File: config.mk
export PLATFORM = ihp-sg13g2
export DESIGN_NAME = addsub_accumulator
export DESIGN_NICKNAME = d
export VERILOG_FILES = /design/src/rtl/addsub_accumulator.sv
export SDC_FILE = /design/constraint.sdc
export NUM_CORES = 1
export LEC_CHECK = 0
export BUFFER_PORTS_ARGS = -buffer_cell sg13g2_buf_2
export CAP_MARGIN = 25
export CELL_PAD_IN_SITES_DETAIL_PLACEMENT = 1
export CELL_PAD_IN_SITES_GLOBAL_PLACEMENT = 1
export CORE_MARGIN = 35
export CORE_UTILIZATION = 47
export DETAILED_ROUTE_END_ITERATION = 10
export GPL_TIMING_DRIVEN = 0
export MAX_ROUTING_LAYER = Metal4
export PLACE_DENSITY_LB_ADDON = 0.15
export SYNTH_ARGS = -nofsm -noshare
export SYNTH_HDL_FRONTEND = slang
export SYNTH_SLANG_ARGS = --single-unit
File: constraint.sdc
create_clock -name clk -period 2.01 [get_ports clk]
set_input_delay 0.1005 -clock clk [delete_from_list [all_inputs] [get_ports clk]]
set_output_delay 0.1005 -clock clk [all_outputs]
set_load 0.05 [all_outputs]
File: src/rtl/addsub_accumulator.sv
// Purpose: accumulator that LOADs, ADDs, SUBs or CLEARs one operand per handshake and flags the result.
// Latency: operation accepted at edge E0, result and out_valid visible after edge E1; one op per 3 cycles at best.
// Backpressure: result held stable in DONE while out_ready=0; in_ready stays low until the result is taken.
module addsub_accumulator #(
  parameter int WIDTH = 4
) (
  input  logic             clk,
  input  logic             rst,
  input  logic             in_valid,
  output logic             in_ready,
  input  logic [1:0]       op,
  input  logic [WIDTH-1:0] operand,
  output logic             out_valid,
  input  logic             out_ready,
  output logic [WIDTH-1:0] acc,
  output logic             carry,
  output logic             overflow,
  output logic             sticky_ovf,
  output logic             zero,
  output logic [7:0]       op_count
);

  typedef enum logic [1:0] {
    IDLE = 2'b00,
    EXEC = 2'b01,
    DONE = 2'b10
  } state_t;

  localparam logic [1:0] OP_LOAD  = 2'b00;
  localparam logic [1:0] OP_ADD   = 2'b01;
  localparam logic [1:0] OP_SUB   = 2'b10;
  localparam logic [1:0] OP_CLEAR = 2'b11;

  state_t           state;
  logic [1:0]       op_q;
  logic [WIDTH-1:0] operand_q;

  logic             is_sub;
  logic [WIDTH-1:0] b_eff;
  logic [WIDTH:0]   sum;
  logic             sum_ovf;

  logic [WIDTH-1:0] acc_nxt;
  logic             carry_nxt;
  logic             ovf_nxt;
  logic             sticky_nxt;

  // Handshake outputs decode straight from the state register; reset masks in_ready.
  assign in_ready  = (state == IDLE) && !rst;
  assign out_valid = (state == DONE);

  // Adder/subtractor: subtract is invert-and-carry-in on the latched operand.
  always_comb begin
    is_sub  = (op_q == OP_SUB);
    b_eff   = operand_q ^ {WIDTH{is_sub}};
    sum     = {1'b0, acc} + {1'b0, b_eff} + {{WIDTH{1'b0}}, is_sub};
    sum_ovf = (acc[WIDTH-1] == b_eff[WIDTH-1]) && (sum[WIDTH-1] != acc[WIDTH-1]);
  end

  // Next accumulator value and flags for the latched operation.
  always_comb begin
    acc_nxt    = '0;
    carry_nxt  = 1'b0;
    ovf_nxt    = 1'b0;
    sticky_nxt = 1'b0;
    case (op_q)
      OP_LOAD: begin
        acc_nxt = operand_q;
      end
      OP_ADD, OP_SUB: begin
        acc_nxt    = sum[WIDTH-1:0];
        carry_nxt  = sum[WIDTH];
        ovf_nxt    = sum_ovf;
        sticky_nxt = sticky_ovf | sum_ovf;
      end
      OP_CLEAR: begin
        acc_nxt = '0;
      end
      default: begin
        acc_nxt = '0;
      end
    endcase
  end

  // Control FSM plus result registers; results only move on the EXEC -> DONE edge.
  always_ff @(posedge clk or posedge rst) begin
    if (rst) begin
      state      <= IDLE;
      op_q       <= OP_LOAD;
      operand_q  <= '0;
      acc        <= '0;
      carry      <= 1'b0;
      overflow   <= 1'b0;
      sticky_ovf <= 1'b0;
      zero       <= 1'b1;
      op_count   <= '0;
    end else begin
      case (state)
        IDLE: begin
          if (in_valid) begin
            op_q      <= op;
            operand_q <= operand;
            state     <= EXEC;
          end
        end
        EXEC: begin
          acc        <= acc_nxt;
          carry      <= carry_nxt;
          overflow   <= ovf_nxt;
          sticky_ovf <= sticky_nxt;
          zero       <= (acc_nxt == '0);
          op_count   <= op_count + 8'd1;
          state      <= DONE;
        end
        DONE: begin
          if (out_ready) begin
            state <= IDLE;
          end
        end
        default: begin
          state <= IDLE;
        end
      endcase
    end
  end

endmodule

==> reports/metrics.sh <==
DRC=0
CRITPATHREQUIREDTIME_NS=2.09
PLACEMENT_ROWS=19
SYNTHESIS.INSTANCES=182
WL_PER_CELL_UM=28.11
WORSTPATHCELLLIST='buf_2, buf_1, nor2_1, o21ai_1, nand4_1, nand3_1, mux2_1, and2_1, a21o_1'
TRITONCTS_NUM_SINKS=24
FINAL_SETUP_SKEW_NS=0.004930
DIE_Y_UM=146.0
WORST_SLEW_MARGIN_REL=0.8868
POST-CTS-SETUP-BUFFERS=0
CP_SLOWEST_STAGE_DELAY_NS=0.32
WORST-R2R-SETUP-SLACK_NS=0.30
PLACE.GP.CONGESTION=0.5859
FINAL.SETUP.WORST_SLACK_NS=0.3014
MIN_PERIOD_OVER_PERIOD=0.8500
HOLD_PATH.CLASS='input pin to flip-flop'
CAP_VIOLATIONS=0
FILLERS=396
SYNTH_CELL_TYPE_COUNT=25
SLEW_VIOLATIONS=0
CLOCK.FMAX_MHz=585.3
HPWLAFTERDP_UM=5300
SYNTH-SEQ-CELLS=24
HOLD_VIOL=0
CELL_WITH_THE_MOST_INSTANCES_AFTER_SYNTHESIS='sg13g2_dfrbpq_1'
VIAS=1436
LAYOUT-DRIVE-GT1-SHARE=0.1623
NUM-NETS-FINAL=240
GRT_PASS1_WL_UM=9748
CTS_TREE='built'
GRT-OVFL-TOTAL=0
ORIGIN_OF_THE_CRITICAL_FLOP_TO_FLOP_PATH='operand_q[0]$_DFFE_PP0P_'
HOLD_PATH_STARTPOINT='operand[2]'
GRTUSAGETOTAL=0.05387
CHIPWIDTH_UM=146.0
FINAL.MIN_CLOCK_PERIOD_NS=1.709
DETAILEDPLACE.WORSTSLACK_NS=0.3236
SYNTH_LARGEST_TYPE_AREA_FRACTION=0.4326
P_SW_mW=1.074
REG2REGPATHDEPTH=9
WORSTSETUPPATHTYPE='flip-flop to flip-flop'
WORSTSETUPSTARTPOINTTYPE='flip-flop'
SYNTH.TOP_CELLS.BY_COUNT='sg13g2_dfrbpq_1, sg13g2_nand2_1, sg13g2_nor2_1, sg13g2_o21ai_1, sg13g2_inv_1'
YOSYSSEQAREASHARE=0.4326
TIMING.HOLD.WORST_PATH_DEPTH=3
STARTING_DENSITY_OF_THE_CORE=0.4990
FLOORPLAN.CORE_AREA_UM2=5447
ROUTE.DETAILED.VIAS_PER_INST=6.298
POST-SYNTH-TOP-AREA-CELL='sg13g2_dfrbpq_1'
CP_TOP_FAMILY='simple AND/OR/NAND/NOR gates'
CLOCKBUFFERDEPTH=2
BOUNDARYPINS=28
POST_ROUTE_UTILIZATION=0.5759
CTS_HOLD_BUFFERS=0
SLOWEST_STAGE='sg13g2_nand4_1'
TIMING_WORST_SLEW_PIN_VALUE_NS=0.2839
CLK_LATENCY_NS=0.19
GRT_ANTENNA_BEFORE_REPAIR=0
POSTSYNTHNETCOUNT=192
CTS_RESIZED=0
POWER_FRAC_CLOCK=0.074
SWITCHING_SHARE=0.4098
DIE-AREA_UM2=21330
ROUTED_WIRE_LENGTH_UM=6410
FLOW.AREA_GROWTH_FROM_SYNTHESIS_PCT=15.42
P_PER_AREA_nW_PER_UM2=835.3
FLOORPLAN.TAPCELLS=0
POWER_LEAKAGE_nW=132.9
HOLD_END='operand_q[2]$_DFFE_PP0P_'
YOSYSWARNINGCOUNT=1
HTREE_LEVELS=2
CRIT_FANOUT=8
VIAS_IN_THE_FIRST_GLOBAL_ROUTE=1489
INSERTEDDIODECOUNT=0
CTS-ROOT-BUF='sg13g2_buf_4'
CRITICAL_PATH_BUF_INV_COUNT=2
FINALSETUPVIOLATIONS=0
NETLIST_TOP_CELLS_AREA='sg13g2_dfrbpq_1, sg13g2_xnor2_1, sg13g2_nand2_1'
SYNTH_FLOP_CELL='sg13g2_dfrbpq_1'
SIGNAL_ARRIVAL_TIME_AT_THE_WORST_ENDPOINT_NS=1.79
P_SEQ_FRAC=0.384
DRT_FIRST_ITER_VIOLATIONS=159
CRIT_PATH_END_KIND='flip-flop'
GRT_SETUP_UNREPAIRED='false'
TRITONCTS.NUM_BUFFERS=5
PLACEMENT.IO_BUFFERS=27
POST_ROUTE_ANTENNA_NET_VIOLATION_COUNT=0
FANOUT_VIOLATIONS=0
IR_DROP_V=0.007779
SYN-CELL-AREA_UM2=2718
GRT_MAX_DEGREE=9
CLOCK_EDGE_TRANSITION_AT_THE_REGISTERS_ON_THE_REPORTED_SETUP_AND_HOLD_PATHS_NS=0.05
FIN_TNS_SETUP_NS=0
WORSTREG2REGEND='sticky_ovf$_DFFE_PP0P_'
DR.PASS1.ITERS=4
STATUS='complete, no violations'
POWER_FRAC_COMB=0.541
CELL_INTERNAL_PWR_mW=1.547
SYN_AVG_CELL_AREA_UM2=14.93
[logic make-up (layout without fill, tap and decap cells)]
logic type / count (synthesis) / in the layout / synth area share
AND/OR/NAND/NOR: 77 / 77 / 0.2444
flip-flops: 24 / 24 / 0.4326
AO/OA/AOI/OAI: 37 / 37 / 0.1387
buffers and inverters: 23 / 69 / 0.06276
multiplexers: 7 / 7 / 0.04674
XOR/XNOR: 14 / 14 / 0.07478
[flip-flops by register name (all words and copies together) (netlist names)]
register and flops:
acc 4, carry 1, op_count 8, op_q 2
operand_q 4, overflow 1, state 2, sticky_ovf 1
zero 1
[stage by stage]
step	cell area (µm²)	cells	total power, mW	hold WS (ns)
final	3137	228	2.621	0.07142
after global routing	3137	228	2.780	0.06547
after CTS	3137	228	2.635	0.06724
after detailed placement	3065	223	2.437	0.2725
after global placement	2963	209	2.317	0.2648
after floorplan	2718	182	2.039	0.1961
[area by class of cell]
class	instances	area (µm²)	share of cell area
Timing Repair Buffer	41	346.6	0.1105
Sequential cell	24	1176	0.3748
Buffer	11	105.2	0.03355
Inverter	12	65.32	0.02082
Multi-Input combinational cell	135	1372	0.4372
Clock buffer	5	72.58	0.02313
[tightest hold or removal path, delay by kind of cell]
family                 cells  cell delay, ns
AND/OR/NAND/NOR            1            0.03
AO/OA/AOI/OAI              1            0.05
buffers and inverters      1            0.06
[how the worst max path moves through the flow]
stage | startpoint | to | slack, ns | depth (start not counted)
floorplan | acc[1]$_DFFE_PP0P_ | zero$_DFFE_PP1P_ | 0.52 | 9
CTS | operand_q[0]$_DFFE_PP0P_ | sticky_ovf$_DFFE_PP0P_ | 0.30 | 9
global route | operand_q[0]$_DFFE_PP0P_ | acc[3]$_DFFE_PP0P_ | 0.18 | 9
global placement | op_q[0]$_DFFE_PP0P_ | sticky_ovf$_DFFE_PP0P_ | 0.54 | 9
finish | operand_q[0]$_DFFE_PP0P_ | sticky_ovf$_DFFE_PP0P_ | 0.30 | 9
detailed placement | operand_q[0]$_DFFE_PP0P_ | sticky_ovf$_DFFE_PP0P_ | 0.32 | 9
[power groups by stage]
| stage | Clock (mW) | Combinational, mW | Sequential, mW |
|---|---|---|---|
| after floorplan | 0 | 0.873 | 1.17 |
| after global placement | 0 | 1.30 | 1.01 |
| after global routing | 0.213 | 1.55 | 1.02 |
| after CTS | 0.201 | 1.43 | 1.01 |
| after detailed placement | 0 | 1.42 | 1.02 |
| final | 0.195 | 1.42 | 1.01 |
[cell usage in the layout, fill, tap and decap left out]
master / instances
sg13g2_a21o_1: 3
sg13g2_nand4_1: 7
sg13g2_buf_2: 29
sg13g2_dfrbpq_1: 24
sg13g2_o21ai_1: 13
sg13g2_and4_1: 1
sg13g2_nand3b_1: 1
sg13g2_a221oi_1: 2
sg13g2_xor2_1: 4
sg13g2_mux2_1: 7
sg13g2_xnor2_1: 10
sg13g2_a22oi_1: 11
sg13g2_or4_1: 1
sg13g2_nor2_1: 15
sg13g2_buf_4: 8
sg13g2_nand2_1: 19
sg13g2_and2_1: 4
sg13g2_or2_1: 3
sg13g2_nand2b_1: 9
sg13g2_nor3_1: 3
sg13g2_inv_1: 12
sg13g2_nor2b_1: 3
sg13g2_nand3_1: 11
sg13g2_buf_1: 20
sg13g2_a21oi_1: 8
[per-layer routing]
metal / routed length (µm) / track usage / part of all wire / vias to the layer above
Metal1: - / - / - / 740
Metal3: 2539 / 0.05739 / 0.40 / 30
Metal5: 0 / - / 0 / -
Metal2: 3658 / 0.1033 / 0.57 / 666
Metal4: 213 / 0 / 0.033 / 0
Note: power is estimated with default switching activity, not from simulation.
